===== config.mk =====
export PLATFORM = ihp-sg13g2
export DESIGN_NAME = alu_operand_sequencer
export DESIGN_NICKNAME = d
export VERILOG_FILES = /design/src/rtl/alu_operand_sequencer_pkg.sv /design/src/rtl/alu_operand_sequencer_btn.sv /design/src/rtl/alu_operand_sequencer.sv
export SDC_FILE = /design/constraint.sdc
export NUM_CORES = 1
export LEC_CHECK = 0
export ABC_CLOCK_PERIOD_IN_PS = 1000
export CORE_ASPECT_RATIO = 0.5
export CORE_MARGIN = 20
export CORE_UTILIZATION = 30
export CTS_CLUSTER_DIAMETER = 200
export DETAILED_ROUTE_END_ITERATION = 10
export DONT_BUFFER_PORTS = 1
export GPL_TIMING_DRIVEN = 0
export HOLD_SLACK_MARGIN = 0.15
export PLACE_DENSITY = 0.52
export SLEW_MARGIN = 20
export SYNTH_ARGS = -nofsm -noshare
export SYNTH_HDL_FRONTEND = slang
export SYNTH_SLANG_ARGS = --single-unit

===== constraint.sdc =====
create_clock -name clk -period 1 [get_ports clk]
set_input_delay 0.05 -clock clk [delete_from_list [all_inputs] [get_ports clk]]
set_output_delay 0.05 -clock clk [all_outputs]
set_load 0.01 [all_outputs]

===== src/rtl/alu_operand_sequencer_pkg.sv =====
// Shared constants and types for the ALU operand sequencer.
package alu_operand_sequencer_pkg;

    localparam int unsigned DEFAULT_DATA_W          = 4;
    localparam int unsigned DEFAULT_DEBOUNCE_CYCLES = 16;
    localparam int unsigned PHASE_W                 = 3;
    localparam int unsigned SEL_W                   = 2;

    // Sequencer states; the encoding is also shown on the status LEDs
    typedef enum logic [PHASE_W-1:0] {
        ST_GET_A  = 3'd0,
        ST_GET_B  = 3'd1,
        ST_GET_OP = 3'd2,
        ST_EXEC   = 3'd3,
        ST_SHOW   = 3'd4
    } phaseT;

    // ALU select codes {S1,S0}
    localparam logic [SEL_W-1:0] OP_ADD = 2'b00;
    localparam logic [SEL_W-1:0] OP_SUB = 2'b01;
    localparam logic [SEL_W-1:0] OP_AND = 2'b10;
    localparam logic [SEL_W-1:0] OP_XOR = 2'b11;

endpackage


===== src/rtl/alu_operand_sequencer_btn.sv =====
// Push-button conditioner: 2-flop synchronizer, stability counter, rising-edge pulse.
module btn_debounce #(
    parameter int unsigned DEBOUNCE_CYCLES = 16
) (
    input  logic clk,
    input  logic rst_n,
    input  logic btn_raw,
    output logic level,
    output logic rise_pulse
);

    localparam int unsigned CNT_W = $clog2(DEBOUNCE_CYCLES);
    localparam logic [CNT_W-1:0] CNT_LAST = CNT_W'(DEBOUNCE_CYCLES - 1);

    logic [1:0]       syncQ;
    logic             syncLevel;
    logic [CNT_W-1:0] stableCnt;

    assign syncLevel = syncQ[1];

    // Bring the asynchronous button into the clock domain
    always_ff @(posedge clk or negedge rst_n) begin
        if (!rst_n) begin
            syncQ <= 2'b00;
        end else begin
            syncQ <= {syncQ[0], btn_raw};
        end
    end

    // Accept a level change only after it has persisted; pulse on accepted press
    always_ff @(posedge clk or negedge rst_n) begin
        if (!rst_n) begin
            level      <= 1'b0;
            stableCnt  <= '0;
            rise_pulse <= 1'b0;
        end else begin
            rise_pulse <= 1'b0;
            if (syncLevel == level) begin
                stableCnt <= '0;
            end else if (stableCnt == CNT_LAST) begin
                level      <= syncLevel;
                stableCnt  <= '0;
                rise_pulse <= syncLevel;
            end else begin
                stableCnt <= stableCnt + CNT_W'(1);
            end
        end
    end

endmodule


===== src/rtl/alu_operand_sequencer.sv =====
// Collects A, B and opcode from the switches, drives the ALU, latches its result.
module alu_operand_sequencer
    import alu_operand_sequencer_pkg::*;
#(
    parameter int unsigned DATA_W          = DEFAULT_DATA_W,
    parameter int unsigned DEBOUNCE_CYCLES = DEFAULT_DEBOUNCE_CYCLES
) (
    input  logic              clk,
    input  logic              rst_n,
    input  logic [DATA_W-1:0] sw,
    input  logic              btn_load,
    input  logic              btn_clear,
    output logic [DATA_W-1:0] op_a,
    output logic [DATA_W-1:0] op_b,
    output logic [1:0]        op_sel,
    input  logic [DATA_W-1:0] alu_r,
    input  logic              alu_cout,
    input  logic              alu_ovr,
    output logic [DATA_W-1:0] res_q,
    output logic              cout_q,
    output logic              ovr_q,
    output logic              res_valid,
    output logic [2:0]        phase
);

    logic loadEvt;
    logic clearEvt;

    phaseT             stateQ;
    phaseT             stateNext;
    logic [DATA_W-1:0] opANext;
    logic [DATA_W-1:0] opBNext;
    logic [SEL_W-1:0]  opSelNext;
    logic [DATA_W-1:0] resNext;
    logic              coutNext;
    logic              ovrNext;
    logic              resValidNext;

    btn_debounce #(.DEBOUNCE_CYCLES(DEBOUNCE_CYCLES)) uLoadBtn (
        .clk        (clk),
        .rst_n      (rst_n),
        .btn_raw    (btn_load),
        .level      (),
        .rise_pulse (loadEvt)
    );

    btn_debounce #(.DEBOUNCE_CYCLES(DEBOUNCE_CYCLES)) uClearBtn (
        .clk        (clk),
        .rst_n      (rst_n),
        .btn_raw    (btn_clear),
        .level      (),
        .rise_pulse (clearEvt)
    );

    assign phase = stateQ;

    // Next state and next register contents; clear dominates any load
    always_comb begin
        stateNext    = stateQ;
        opANext      = op_a;
        opBNext      = op_b;
        opSelNext    = op_sel;
        resNext      = res_q;
        coutNext     = cout_q;
        ovrNext      = ovr_q;
        resValidNext = res_valid;
        if (clearEvt) begin
            stateNext    = ST_GET_A;
            opANext      = '0;
            opBNext      = '0;
            opSelNext    = OP_ADD;
            resNext      = '0;
            coutNext     = 1'b0;
            ovrNext      = 1'b0;
            resValidNext = 1'b0;
        end else begin
            case (stateQ)
                ST_GET_A, ST_SHOW: begin
                    if (loadEvt) begin
                        opANext      = sw;
                        resValidNext = 1'b0;
                        stateNext    = ST_GET_B;
                    end
                end
                ST_GET_B: begin
                    if (loadEvt) begin
                        opBNext   = sw;
                        stateNext = ST_GET_OP;
                    end
                end
                ST_GET_OP: begin
                    if (loadEvt) begin
                        opSelNext = sw[SEL_W-1:0];
                        stateNext = ST_EXEC;
                    end
                end
                ST_EXEC: begin
                    // Operands have been stable for the whole cycle; ALU output has settled
                    resNext      = alu_r;
                    coutNext     = alu_cout;
                    ovrNext      = alu_ovr;
                    resValidNext = 1'b1;
                    stateNext    = ST_SHOW;
                end
                default: begin
                    stateNext = ST_GET_A;
                end
            endcase
        end
    end

    // State, operand and result registers
    always_ff @(posedge clk or negedge rst_n) begin
        if (!rst_n) begin
            stateQ    <= ST_GET_A;
            op_a      <= '0;
            op_b      <= '0;
            op_sel    <= '0;
            res_q     <= '0;
            cout_q    <= 1'b0;
            ovr_q     <= 1'b0;
            res_valid <= 1'b0;
        end else begin
            stateQ    <= stateNext;
            op_a      <= opANext;
            op_b      <= opBNext;
            op_sel    <= opSelNext;
            res_q     <= resNext;
            cout_q    <= coutNext;
            ovr_q     <= ovrNext;
            res_valid <= resValidNext;
        end
    end

endmodule


After elaboration in Yosys (flattened, before gate mapping)
Index checks and enable logic that the tools add are counted.
{ "word_totals": {"input_bits": 14, "reg_bits": 36, "wordCells": 76} }
{ "classes": {"bitwise_logic": 2, "n_addsub": 2, "eq_ne": 11, "mux": 30, "n_reduce_logical": 15} }
{ "op_table": {"columns": ["cell", "count"], "rows": [
  ["two-way mux 4 bit", 11],
  ["two-way mux 3 bit", 4],
  ["case mux 3 bit (4 select lines)", 1],
  ["AND reduction 2 bit", 6],
  ["two-way mux 1 bit", 10],
  ["nonzero test 2 bit", 5],
  ["!= test 3 x 1 -> 1 bit (second input constant)", 3],
  ["adder 4 x 1 -> 4 bit (second input constant)", 2],
  ["equality test 4 bit (second input constant)", 2],
  ["equality test 3 x 2 -> 1 bit (second input constant)", 2],
  ["two-way mux 2 bit", 3],
  ["equality test 3 x 1 -> 1 bit (second input constant)", 1],
  ["equality test 3 bit (second input constant)", 1],
  ["zero test 3 bit", 1],
  ["AND reduction 3 bit", 1],
  ["nonzero test 3 bit", 1],
  ["equality test 1 bit", 2],
  ["NOT 1 bit", 2],
  ["case mux 1 bit (2 select lines)", 1],
  ["OR reduction 2 bit", 1]
]} }

Depth between registers and ports, before layout
Gate-level depths: netlist (run 1).
{ "depth": {"ltp_word": 4, "mapped_depth": 4, "ltp_nobuf": 3} }

Modules after synthesis
A second synthesis (run 1) with hierarchy kept.
{ "hier_totals": {"cells_unflattened": 133, "hier_area_um2": 2734.3} }
{ "modules_own_cells": {"columns": ["mod", "area_per_inst_um2", "cells_per_inst", "seq_area_each_um2", "n_inst"], "rows": [
  ["alu_operand_sequencer", 1667.4, 87, 979.8, 1],
  ["btn_debounce", 533.4, 23, 391.9, 2]
]} }

Worst setup path after synthesis (run 1)
Ideal clock, no wire load.
{ "synth_path": {"path_kind": "reg-to-reg", "from": "register stateQ[0], in the netlist phase[0]", "to": "register op_b[0]", "path_buffers": 0, "path_slack_ns": 0.189, "t_required_ns": 0.882, "period_less_slack_ns": 0.811, "path_stages_with_launch": 4, "t_arrival_ns": 0.693, "setup_ns": 0.118, "path_cell_list": "dfrbpq_1 -> nor2b_2 -> nand2_2 -> mux2_1"} }
{ "synth_between": {"elab_chain_len": 3} }
{ "synth_rtl": {"columns": ["element", "line", "text"], "rows": [
  ["start: declaration", "alu_operand_sequencer.sv:29", "phaseT stateQ;"],
  ["start signal: assignment", "alu_operand_sequencer.sv:124", "stateQ <= stateNext;"],
  ["equality test 3 x 1 -> 1 bit", "alu_operand_sequencer.sv:77", "case (stateQ)"],
  ["nonzero test 2 bit (no source line)", null, null],
  ["AND reduction 2 bit (no source line)", null, null],
  ["end signal: assignment", "alu_operand_sequencer.sv:126", "op_b <= opBNext;"],
  ["end: declaration", "alu_operand_sequencer.sv:14", "output logic [DATA_W-1:0] op_b,"]
]} }
Every way passes these cells.
A chain may end at the register's enable or synchronous reset.

Worst setup path in the final report (run 1)
{ "layout_path": {"from": "register stateQ[0], in the netlist phase[0]", "to": "register op_b[3]"} }
The elaborated chain is that of the path after synthesis.

==> results.tsv, run 1 <==
stage	metric	value	unit
outcome	status	complete, but fails checks	
outcome	violations	fanout limit	
setup_path	cp-end-kind	flop	
clocking	cts_tree	built	
yosys	netlist_instances	133	
layout	fillers	541	
floorplan	std_cell_rows	17	
sta	worstMarginPinSlew	182.2	ps
clocking	cts_buffers	9	
sta	post-route-period-util	91.55	%
yosys	synth-seq-cells	36	
worst_hold_path	hold_depth	0	
yosys	synth_common_cells	36 x dfrbpq_1, 17 x nor2b_1, 12 x nand2_1	
global_route	antenna_found_initial	0	
clocking	clock_latency	230	ps
layout	seqCellArea	1767	µm²
yosys	syn_avg_cell_area	20.65	µm²
floorplan	die_h	107.7	µm
clocking	root_buffer	buf_4	
yosys	yosysTopAreaCell	dfrbpq_1	
clocking	cts.path.max_buffers	2	
global_route	grt-ovfl-total	0	
sta	max_freq	1092	MHz
clocking	clk_pin_slew	40	ps
floorplan	well_tap_count	0	
route	ant_nets	0	
place	gp_congestion	0.4833	
layout	antenna_cells	0	
place	port_buffers	0	
route	firstDrtPassIters	4	
setup_path	cp.required	1110	ps
route	drc_errors	0	
place	dp_hpwl	3.250	mm
floorplan	start_util	31.69	%
power_and_ir_drop	power.density	852.9	nW/µm²
route	wl	4.612	mm
sta	period_needed	915.5	ps
job	cap_violations	0	
global_route	grt_pass1_wl	7.264	mm
setup_path	cp_max_fo	8	
setup_path	crit_path_top_delay_cell	dfrbpq_2	
layout	layout-drive-gt1-share	10.98	%
yosys	yosysMostFrequentCell	dfrbpq_1	
setup_path	criticalPathCategory	reg2reg	
worst_hold_path	hold_class	reg2reg	
floorplan	die_x	175.3	µm
sta	grt_setup_unrepaired	false	
route	first_iter_violations	48	
yosys	ys_top_cells_by_area	dfrbpq_1 64%, mux2_1 6.6%, nor2b_1 5.6%, a21oi_1 3.3%, nand2_1 3.2%	
place	dpl.cell_count	137	
yosys	synth_top_flop_cell	dfrbpq_1	
floorplan	io_pins	34	
route	via_count	969	
floorplan	design.die.area	18880	µm²
global_route	grt_max_degree	37	
clocking	cts_setup_buffers	0	
power_and_ir_drop	ir_worst_vdd	8.034	mV
sta	setup_viol_count_final	0	
yosys	synth_fp_nets	147	
route	routedWlPerCell	28.12	µm
setup_path	worstPathCellList	nor2b_2 > buf_4 > nand2_2 > mux2_1	
clocking	cts.sinks	36	
layout	area_delta_synth_final	16.45	%
setup_path	crit_arrival	1020	ps
power_and_ir_drop	leakage	359.6	nW
floorplan	coreArea	8667	µm²
yosys	yosys_warnings	1	
sta	drv_fanout	1	
layout	fin_nets	176	
yosys	synth_seq_area_share	64.20	%
layout	multi_input_area	934.4	µm²
sta	fin_skew	5.998	ps
clocking	cts.htree.levels	3	
route	via_per_inst	5.909	
setup_path	cp_slowest_stage_delay	240	ps
yosys	synth.distinct_cells	21	
sta	hold_viol_final	0	
sta	slew_headroom	92.73	%
global_route	grt_pass1_vias	1075	
setup_path	crit_path_start_kind	flop	
yosys	synth_area	2747	µm²
power_and_ir_drop	finalPower	2.728	mW
global_route	track_usage	3.629	%
setup_path	rr_worst_depth	4	
layout	layout.cells.non_filler	164	
yosys	synth.top_cell.area_share	64.20	%
sta	slew_violations	0	
final timing paths:
path                                   startpoint                 end  slack (ps)
worst max-delay path                     phase[0]             op_b[3]          80
worst min register to register  uLoadBtn.syncQ[0]   uLoadBtn.syncQ[1]         200
worst max register to register           phase[0]             op_b[3]          80
min in group asynchronous                   rst_n            res_q[1]         480
max in group asynchronous                   rst_n  uClearBtn.syncQ[0]         490
worst min-delay path            uLoadBtn.syncQ[0]   uLoadBtn.syncQ[1]         200
state kept, by name (all words and copies together), names as in the netlist:
name and count:
uClearBtn.rise_pulse 1, cout_q 1, op_b 4, uClearBtn.stableCnt 4
uLoadBtn.rise_pulse 1, res_valid 1, uLoadBtn.stableCnt 4, op_a 4
uClearBtn.syncQ 2, phase 3, res_q 4, op_sel 2
uClearBtn.level 1, uLoadBtn.level 1, ovr_q 1, uLoadBtn.syncQ 2
per-layer routing:
metal | vias to the layer above | global-route usage, % | wire length, µm
Metal1 | 533 | - | -
Metal5 | - | 0 | 0
Metal2 | 434 | 10.19 | 2753
Metal3 | 2 | 5.128 | 1841
Metal4 | 0 | 0 | 16
cell usage in the layout, fill, tap and decap left out, drive strengths merged:
| master | Yosys | routed |
|---|---|---|
| dlygate4sd3 | 0 | 13 |
| nand2b | 2 | 2 |
| xnor2 | 4 | 4 |
| nand3 | 8 | 8 |
| nand4 | 2 | 2 |
| nor2b | 18 | 18 |
| nor2 | 10 | 10 |
| buf | 5 | 19 |
| nand2 | 13 | 13 |
| mux2 | 10 | 10 |
| o21ai | 3 | 3 |
| a21oi | 10 | 10 |
| inv | 2 | 6 |
| nand3b | 2 | 2 |
| xor2 | 4 | 4 |
| a21o | 1 | 1 |
| nor3 | 3 | 3 |
| dfrbpq | 36 | 36 |
worst max-delay path: cells and delay by family, from the launching register on:
kind / cells / cell delay, ps
flip-flops: 1 / 240
AND/OR/NAND/NOR: 2 / 260
buffers and inverters: 1 / 140
multiplexers: 1 / 160
where the power goes:
group          total [mW]  switching [mW]  internal [mW]
registers            1.96          0.0226           1.94
logic              0.0976          0.0383         0.0593
clock network       0.669           0.328          0.341
total                2.73           0.389           2.34
stage by stage:
| stage | area (µm²) | worst slack (ps) | utilization, % | hold slack [ps] | setup TNS [ps] |
|---|---|---|---|---|---|
| 2_1_floorplan | 2747 | 189.4 | - | 82.23 | 0 |
| 3_3_place_gp | 2747 | 1.799 | 31.69 | 82.63 | 0 |
| 3_5_place_dp | 2776 | -80.09 | 32.03 | 82.64 | -310.0 |
| 4_1_cts | 3130 | 51.20 | 36.11 | -75.59 | 0 |
| 5_1_grt | 3199 | 22.04 | 36.91 | 190.3 | 0 |
| 6_report | 3199 | 84.50 | 36.91 | 195.4 | 0 |
final cells by class:
cell class,instances,area share [%]
Buffer,5,1.191
Clock buffer,9,4.084
Clock inverter,4,0.6807
Inverter,2,0.3403
Multi-Input combinational cell,90,29.21
Sequential cell,36,55.25
Timing Repair Buffer,18,9.246
cell families after synthesis:
| kind of cell | synth area share, % |
|---|---|
| and+or+nand+nor | 18.43 |
| DFF | 64.20 |
| AOI/OAI and AO/OA | 4.756 |
| muxes | 6.605 |
| xor gates and xnor gates | 4.227 |
| buffers and inverters | 1.783 |
timing repair:
action	4_1_cts	5_1_grt
endpoints found under the setup margin	5	2
gates cloned	0	0
endpoints found under the hold margin	54	36
hold buffers	12	2
resized for setup	3	2
(Power assumes the default switching activity.)
==> inputs of run 2 (changes only) <==
- RECOVER_POWER: default -> 50
==> run 2 against run 1 <==
Compared with the run above:
- the run still ends with fanout limit unresolved
- utilization shrank 0.42 points
- die area is the same
- hold slack hardly changed
- clock power about the same
- cell count stayed put
- setup slack about the same
- maximum frequency hardly changed
- critical path type unchanged
- highest routed layer unchanged
==> results.tsv, run 2 (synthesis gave the netlist of run 1 again) <==
stage	metric	value	unit	change
outcome	status	complete, but fails checks		
route	via_count	970		+0.10%
sta	drv_fanout	1		unchanged
setup_path	cp_num_buf_inv	1		unchanged
floorplan	design.die.area	18880	µm²	unchanged
floorplan	die_h	107.7	µm	unchanged
sta	slew_headroom	80.43	%	-12 points
layout	final_cell_mix	34 x dfrbpq_1, 17 x nor2b_1, 13 x dlygate4sd3_1		
route	wl	4.623	mm	+0.24%
floorplan	io_pins	34		unchanged
power_and_ir_drop	p_sw	0.3881	mW	-0.15%
place	port_buffers	0		unchanged
sta	hold_slack	195.4	ps	-0.001000 ps
power_and_ir_drop	p_sw_share	14.26	%	+0.018 points
clocking	cts.htree.levels	3		unchanged
clocking	cts_setup_buffers	0		unchanged
sta	setup_viol_count_final	0		unchanged
power_and_ir_drop	intPower	2.332	mW	-0.30%
sta	grt_setup_unrepaired	false		
setup_path	cp_slowest_stage_delay	240	ps	about the same
route	firstDrtPassIters	4		unchanged
layout	fin_nets	176		unchanged
layout	antenna_cells	0		unchanged
route	wl_metal4	16	µm	unchanged
clocking	clock_latency	230	ps	about the same
place	gp_congestion	0.4833		unchanged
route	routedWlPerCell	28.19	µm	+0.24%
layout	fin_area	3163	µm²	-1.1%
clocking	clk_pin_slew	40	ps	about the same
place	placed_area	2776	µm²	unchanged
layout	final_common_cell	dfrbpq_1		
global_route	grt_pass1_vias	1075		unchanged
global_route	antenna_found_initial	0		unchanged
global_route	grt_max_degree	37		unchanged
power_and_ir_drop	finalPower	2.721	mW	-0.28%
worst_hold_path	hold_class	reg2reg		
global_route	grt-ovfl-total	0		unchanged
setup_path	crit_path_start_kind	flop		
floorplan	well_tap_count	0		unchanged
clocking	root_buffer	buf_4		
route	routed-wl-metal3	1.846	mm	+0.27%
sta	setup_ws	84.51	ps	+0.01170 ps
place	dpl.cell_count	137		unchanged
setup_path	worstPathCellList	nor2b_2 > buf_4 > nand2_2 > mux2_1		
route	via_per_inst	5.915		+0.10%
power_and_ir_drop	clkPwrFrac	24.6	%	about the same
route	ant_nets	0		unchanged
job	cap_violations	0		unchanged
route	drc_errors	0		unchanged
floorplan	start_util	31.69	%	unchanged
setup_path	crit_path_top_delay_cell	dfrbpq_2		
sta	max_freq	1092	MHz	about the same
power_and_ir_drop	power_frac_comb	3.3	%	-0.3 points
setup_path	cp-end-kind	flop		
global_route	grt_pass1_wl	7.264	mm	unchanged
route	first_iter_violations	52		+8.3%
power_and_ir_drop	ir_worst_vdd	3.757	mV	-53%
clocking	cts.path.max_buffers	2		unchanged
layout	area_delta_synth_final	15.13	%	
outcome	violations	fanout limit		
clocking	cts.sinks	36		unchanged
sta	slew_violations	0		unchanged
power_and_ir_drop	power.density	860.3	nW/µm²	+0.87%
route	topRoutingLayerUsed	Metal4		
power_and_ir_drop	leakage	360.4	nW	+0.22%
floorplan	die_x	175.3	µm	unchanged
sta	worstMarginPinSlew	490.6	ps	+308.4 ps
floorplan	coreArea	8667	µm²	unchanged
sta	fin_skew	5.983	ps	-0.01453 ps
sta	hold_viol_final	0		unchanged
setup_path	cp.required	1110	ps	about the same
clocking	cts_tree	built		
layout	layout.cells.non_filler	164		unchanged
setup_path	criticalPathCategory	reg2reg		
clocking	cts_buffers	9		unchanged
global_route	track_usage	3.629	%	unchanged
sta	period_needed	915.5	ps	-0.01170 ps
setup_path	crit_arrival	1020	ps	about the same
power_and_ir_drop	p_seq_share	72.1	%	+0.2 points
place	dp_hpwl	3.250	mm	unchanged
route	drt-metal2-wl	2.760	mm	+0.25%
place	post-place-ws	-80.09	ps	unchanged
sta	post-route-period-util	91.55	%	about the same
setup_path	crit_family	simple AND/OR/NAND/NOR gates		
layout	layout-drive-gt1-share	10.98	%	unchanged
floorplan	std_cell_rows	17		unchanged
setup_path	cp_max_fo	8		unchanged
## run 2: cell types whose count changed in the layout (fill, tap and decap cells not counted)
cell	before	now
buf_2	2	3
buf_16	1	0
## run 2: metal layers
layer	global-route usage, %	up-vias
Metal5	0	-
Metal4	0	0
Metal3	5.128	2
Metal2	10.19	436
Metal1	-	532
## run 2: what timing repair did
| action | CTS | global route |
|---|---|---|
| endpoints found under the hold margin | 54 | 36 |
| pin swaps | 0 | 0 |
| gates resized for setup | 3 | 2 |
| hold buffers | 12 | 2 |
| setup endpoints to repair | 5 | 2 |
## run 2: layout make-up
type                    instances  area [µm²]
fillers                       545        5505
flip-flops and latches         36        1767
multi-input cells              90       934.4
repair buffers                 18       259.5
clock buffers                   9       130.6
plain buffers                   5       38.10
clock inverters                 4       21.77
inverters                       2       10.89
## run 2: worst paths after layout
kind	from	end	slack [ps]	cells past startpoint
max	phase[0]	op_b[3]	80	4
min	uLoadBtn.syncQ[0]	uLoadBtn.syncQ[1]	200	0
max reg2reg	phase[0]	op_b[3]	80	4
min reg2reg	uLoadBtn.syncQ[0]	uLoadBtn.syncQ[1]	200	0
max in group asynchronous	rst_n	uClearBtn.syncQ[0]	150	2
min in group asynchronous	rst_n	res_q[1]	820	2
## run 2: power by group through the flow
| stage | logic, mW | clock network [mW] | registers (mW) |
|---|---|---|---|
| 5_1_grt | 0.0987 | 0.755 | 1.96 |
| 6_report | 0.0902 | 0.669 | 1.96 |
| 4_1_cts | 0.0703 | 0.692 | 1.96 |
| 2_1_floorplan | 0.0356 | 0 | 1.98 |
| 3_3_place_gp | 0.0393 | 0 | 1.98 |
| 3_5_place_dp | 0.0404 | 0 | 1.98 |
## run 2: metrics by stage
step | utilization, % | TNS (ps)
after CTS | 36.11 | 0
after detailed placement | 32.03 | -310.0
after floorplan | - | 0
final | 36.49 | 0
after global placement | 31.69 | 0
after global routing | 36.49 | 0
## run 2: worst reg2reg max path: stages (launching register included)
cell and delay [ps]:
dfrbpq_2 240, nor2b_2 150, buf_4 140, nand2_2 110, mux2_1 160
==> inputs of run 3 (changes only) <==
- SETUP_SLACK_MARGIN: default -> 0.5
- SYNTH_HIERARCHICAL: default -> 1
==> run 3 against run 2 <==
Compared with the run above:
- the run ends with hold timing unresolved
- utilization grew 3.7 points
- clock power grew 8.2%
- flip-flop and latch count is the same
- maximum frequency grew 5.5%
- total power grew 2.9%
- combinational power grew 20%
- critical endpoint is now op_b[0]
- highest routed layer unchanged
==> results.tsv, run 3 <==
stage	metric	value	unit	change
outcome	status	complete, but fails checks		
outcome	violations	hold timing		
yosys	synth.top_cell.area_share	64.50	%	+0.30 points
layout	multi_input_area	956.2	µm²	+2.3%
route	via_per_inst	5.730		-3.1%
yosys	synth_top_flop_cell	dfrbpq_1		
sta	fin_skew	7.968	ps	+1.985 ps
setup_path	r2r_end	op_b[0]		
power_and_ir_drop	clkPwrFrac	25.8	%	+1.2 points
route	wl_metal4	38	µm	+140%
clocking	cts_tree	built		
floorplan	die_x	175.0	µm	-0.18%
floorplan	die_h	107.5	µm	-0.15%
worst_hold_path	hold_class	in2async		
setup_path	timing.rr.start	phase[0]		
global_route	track_usage	3.690	%	+0.061 points
power_and_ir_drop	power.density	807.6	nW/µm²	-6.1%
route	routed-wl-metal3	2.042	mm	+11%
setup_path	rr_worst_depth	4		unchanged
floorplan	io_pins	34		unchanged
setup_path	cp-end-kind	flop		
clocking	cts.htree.levels	3		unchanged
layout	antenna_cells	0		unchanged
yosys	yosys_warnings	5		+4
setup_path	r2r_slack	130	ps	+50 ps
route	first_iter_violations	68		+31%
global_route	antenna_found_initial	0		unchanged
floorplan	std_cell_rows	17		unchanged
sta	slew_headroom	92.25	%	+12 points
power_and_ir_drop	p_sw_share	14.33	%	+0.067 points
place	dp_hpwl	3.262	mm	+0.38%
route	routedWlPerCell	26.71	µm	-5.2%
yosys	synth-seq-cells	36		unchanged
power_and_ir_drop	leakage	347.3	nW	-3.6%
yosys	yosysMostFrequentCell	dfrbpq_1		
route	wl	4.942	mm	+6.9%
sta	post-route-period-util	86.76	%	-4.8 points
clocking	cts.sinks	36		unchanged
global_route	grt_max_degree	37		unchanged
yosys	synth_seq_area_share	64.50	%	+0.30 points
layout	layout-drive-gt1-share	32.43	%	+21 points
clocking	hold_buffers	8		-4
clocking	cts_buffers	9		unchanged
power_and_ir_drop	ir_worst_vdd	5.702	mV	+52%
floorplan	well_tap_count	0		unchanged
layout	fin_nets	194		+10%
yosys	syn_avg_cell_area	20.56	µm²	-0.46%
setup_path	endpoint	op_b[0]		
setup_path	crit_path_start_kind	flop		
yosys	synth_area	2734	µm²	-0.46%
yosys	ys_top_cells_by_area	dfrbpq_1 64%, mux2_1 6.6%, nor2b_1 5.6%, a21oi_1 3.6%, nand2_1 3.2%		
power_and_ir_drop	p_sw	0.4013	mW	+3.4%
route	firstDrtPassIters	4		unchanged
route	via_count	1060		+9.3%
route	drt-metal2-wl	2.861	mm	+3.7%
global_route	grt_pass1_wl	7.272	mm	+0.11%
sta	setup_ws	132.4	ps	+47.84 ps
route	topRoutingLayerUsed	Metal4		
clocking	root_buffer	buf_4		
floorplan	start_util	31.66	%	-0.034 points
setup_path	worstPathCellList	nor2b_2 > buf_8 > nand2_2 > mux2_1		
route	drc_errors	0		unchanged
power_and_ir_drop	intPower	2.399	mW	+2.9%
sta	grt_setup_unrepaired	true		
layout	fillers	525		-3.7%
yosys	netlist_instances	133		unchanged
place	port_buffers	0		unchanged
yosys	synth_fp_nets	147		unchanged
sta	period_needed	867.6	ps	-47.84 ps
place	post-place-ws	-12.89	ps	+67.20 ps
sta	slew_violations	0		unchanged
floorplan	design.die.area	18820	µm²	-0.33%
sta	hold_viol_final	36		+36
yosys	yosysTopAreaCell	dfrbpq_1		
layout	seqCellArea	1804	µm²	+2.1%
layout	final_core_util	40.15	%	+3.7 points
clocking	clk_pin_slew	50	ps	about the same
global_route	grt-ovfl-total	0		unchanged
job	cap_violations	0		unchanged
layout	final_common_cell	dfrbpq_2		
yosys	synth.distinct_cells	19		-9.5%
layout	area_delta_synth_final	26.81	%	
yosys	synth_common_cells	36 x dfrbpq_1, 17 x nor2b_1, 12 x nand2_1		
setup_path	cp.required	1110	ps	about the same
clocking	cts.path.max_buffers	2		unchanged
route	ant_nets	0		unchanged
sta	hold_slack	-87.63	ps	-283.0 ps
setup_path	criticalPathCategory	reg2reg		
clocking	clock_latency	230	ps	about the same
layout	final_cell_mix	22 x dfrbpq_2, 17 x nor2b_1, 16 x buf_1		
sta	setup_viol_count_final	0		unchanged
power_and_ir_drop	power_frac_comb	3.9	%	+0.6 points
power_and_ir_drop	p_seq_share	70.3	%	-1.8 points
floorplan	coreArea	8637	µm²	-0.36%
place	gp_congestion	0.4776		-1.2%
global_route	grt_pass1_vias	1079		+0.37%
setup_path	cp_slowest_stage_delay	250	ps	about the same
sta	drv_fanout	0		-1
setup_path	crit_arrival	980	ps	-40 ps
setup_path	crit_start	phase[0]		
setup_path	cp_max_fo	8		unchanged
setup_path	crit_path_top_delay_cell	dfrbpq_2		
sta	worstMarginPinSlew	194.3	ps	-296.4 ps
sta	max_freq	1153	MHz	+5.5%
==> run 3: critical path: cells and delay by family, from the launching register on <==
kind          cells  cell delay (ps)
simple gates      2              250
flops             1              250
mux               1              160
buf+inv           1               90
==> run 3: cell families (layout without fill, tap and decap cells) <==
group	Yosys count	in the layout	share of synthesized area [%]
xor gates and xnor gates	6	6	3.185
and+or+nand+nor	57	57	18.25
AOI/OAI and AO/OA	17	17	5.705
buffers and inverters	7	59	1.725
muxes	10	10	6.636
DFF	36	36	64.50
==> run 3: stage by stage <==
step / std cells / setup TNS (ps) / cell area [µm²] / power (mW) / hold WS [ps]
3_3_place_gp: 133 / 0 / 2783 / 2.031 / 82.99
6_report: 185 / 0 / 3467 / 2.800 / -87.63
4_1_cts: 180 / 0 / 3397 / 2.810 / -82.17
2_1_floorplan: 133 / 0 / 2783 / 2.022 / 82.23
3_5_place_dp: 137 / -37.61 / 2812 / 2.033 / 82.92
5_1_grt: 185 / 0 / 3467 / 2.881 / -95.89
==> run 3: cell type report <==
class | instances | area share [%]
clock inverter | 4 | 0.6279
sequential | 36 | 52.01
timing repair buffer | 36 | 13.45
inverter | 2 | 0.3140
clock buffer | 12 | 4.396
buffer | 5 | 1.622
multi-input combinational | 90 | 27.58
==> run 3: worst min path at each step <==
stage	endpoint	slack, ps	from
2_1_floorplan	uClearBtn/syncQ[0]	80	btn_clear
3_3_place_gp	uLoadBtn/syncQ[0]	80	btn_load
3_5_place_dp	uLoadBtn/syncQ[0]	80	btn_load
4_1_cts	op_b[3]	-80	rst_n
5_1_grt	op_b[3]	-100	rst_n
6_report	op_b[3]	-90	rst_n
==> run 3: metal layers <==
metal	vias to the layer above	track usage, %
Metal5	-	0
Metal4	0	0
Metal3	14	5.516
Metal2	469	9.928
Metal1	577	-
==> run 3: what timing repair did <==
action                                  CTS  global route
hold endpoints to repair                 54            46
gates resized for setup                  35            10
pin swaps                                10            17
endpoints found under the setup margin   52            52
setup buffers                            19             5
==> run 3: power by group through the flow <==
stage | clock [mW] | sequential [mW] | combinational, mW
after floorplan | 0 | 1.98 | 0.0383
after global placement | 0 | 1.99 | 0.0418
after detailed placement | 0 | 1.99 | 0.0435
after CTS | 0.743 | 1.97 | 0.0955
after global routing | 0.797 | 1.97 | 0.115
final | 0.724 | 1.97 | 0.108
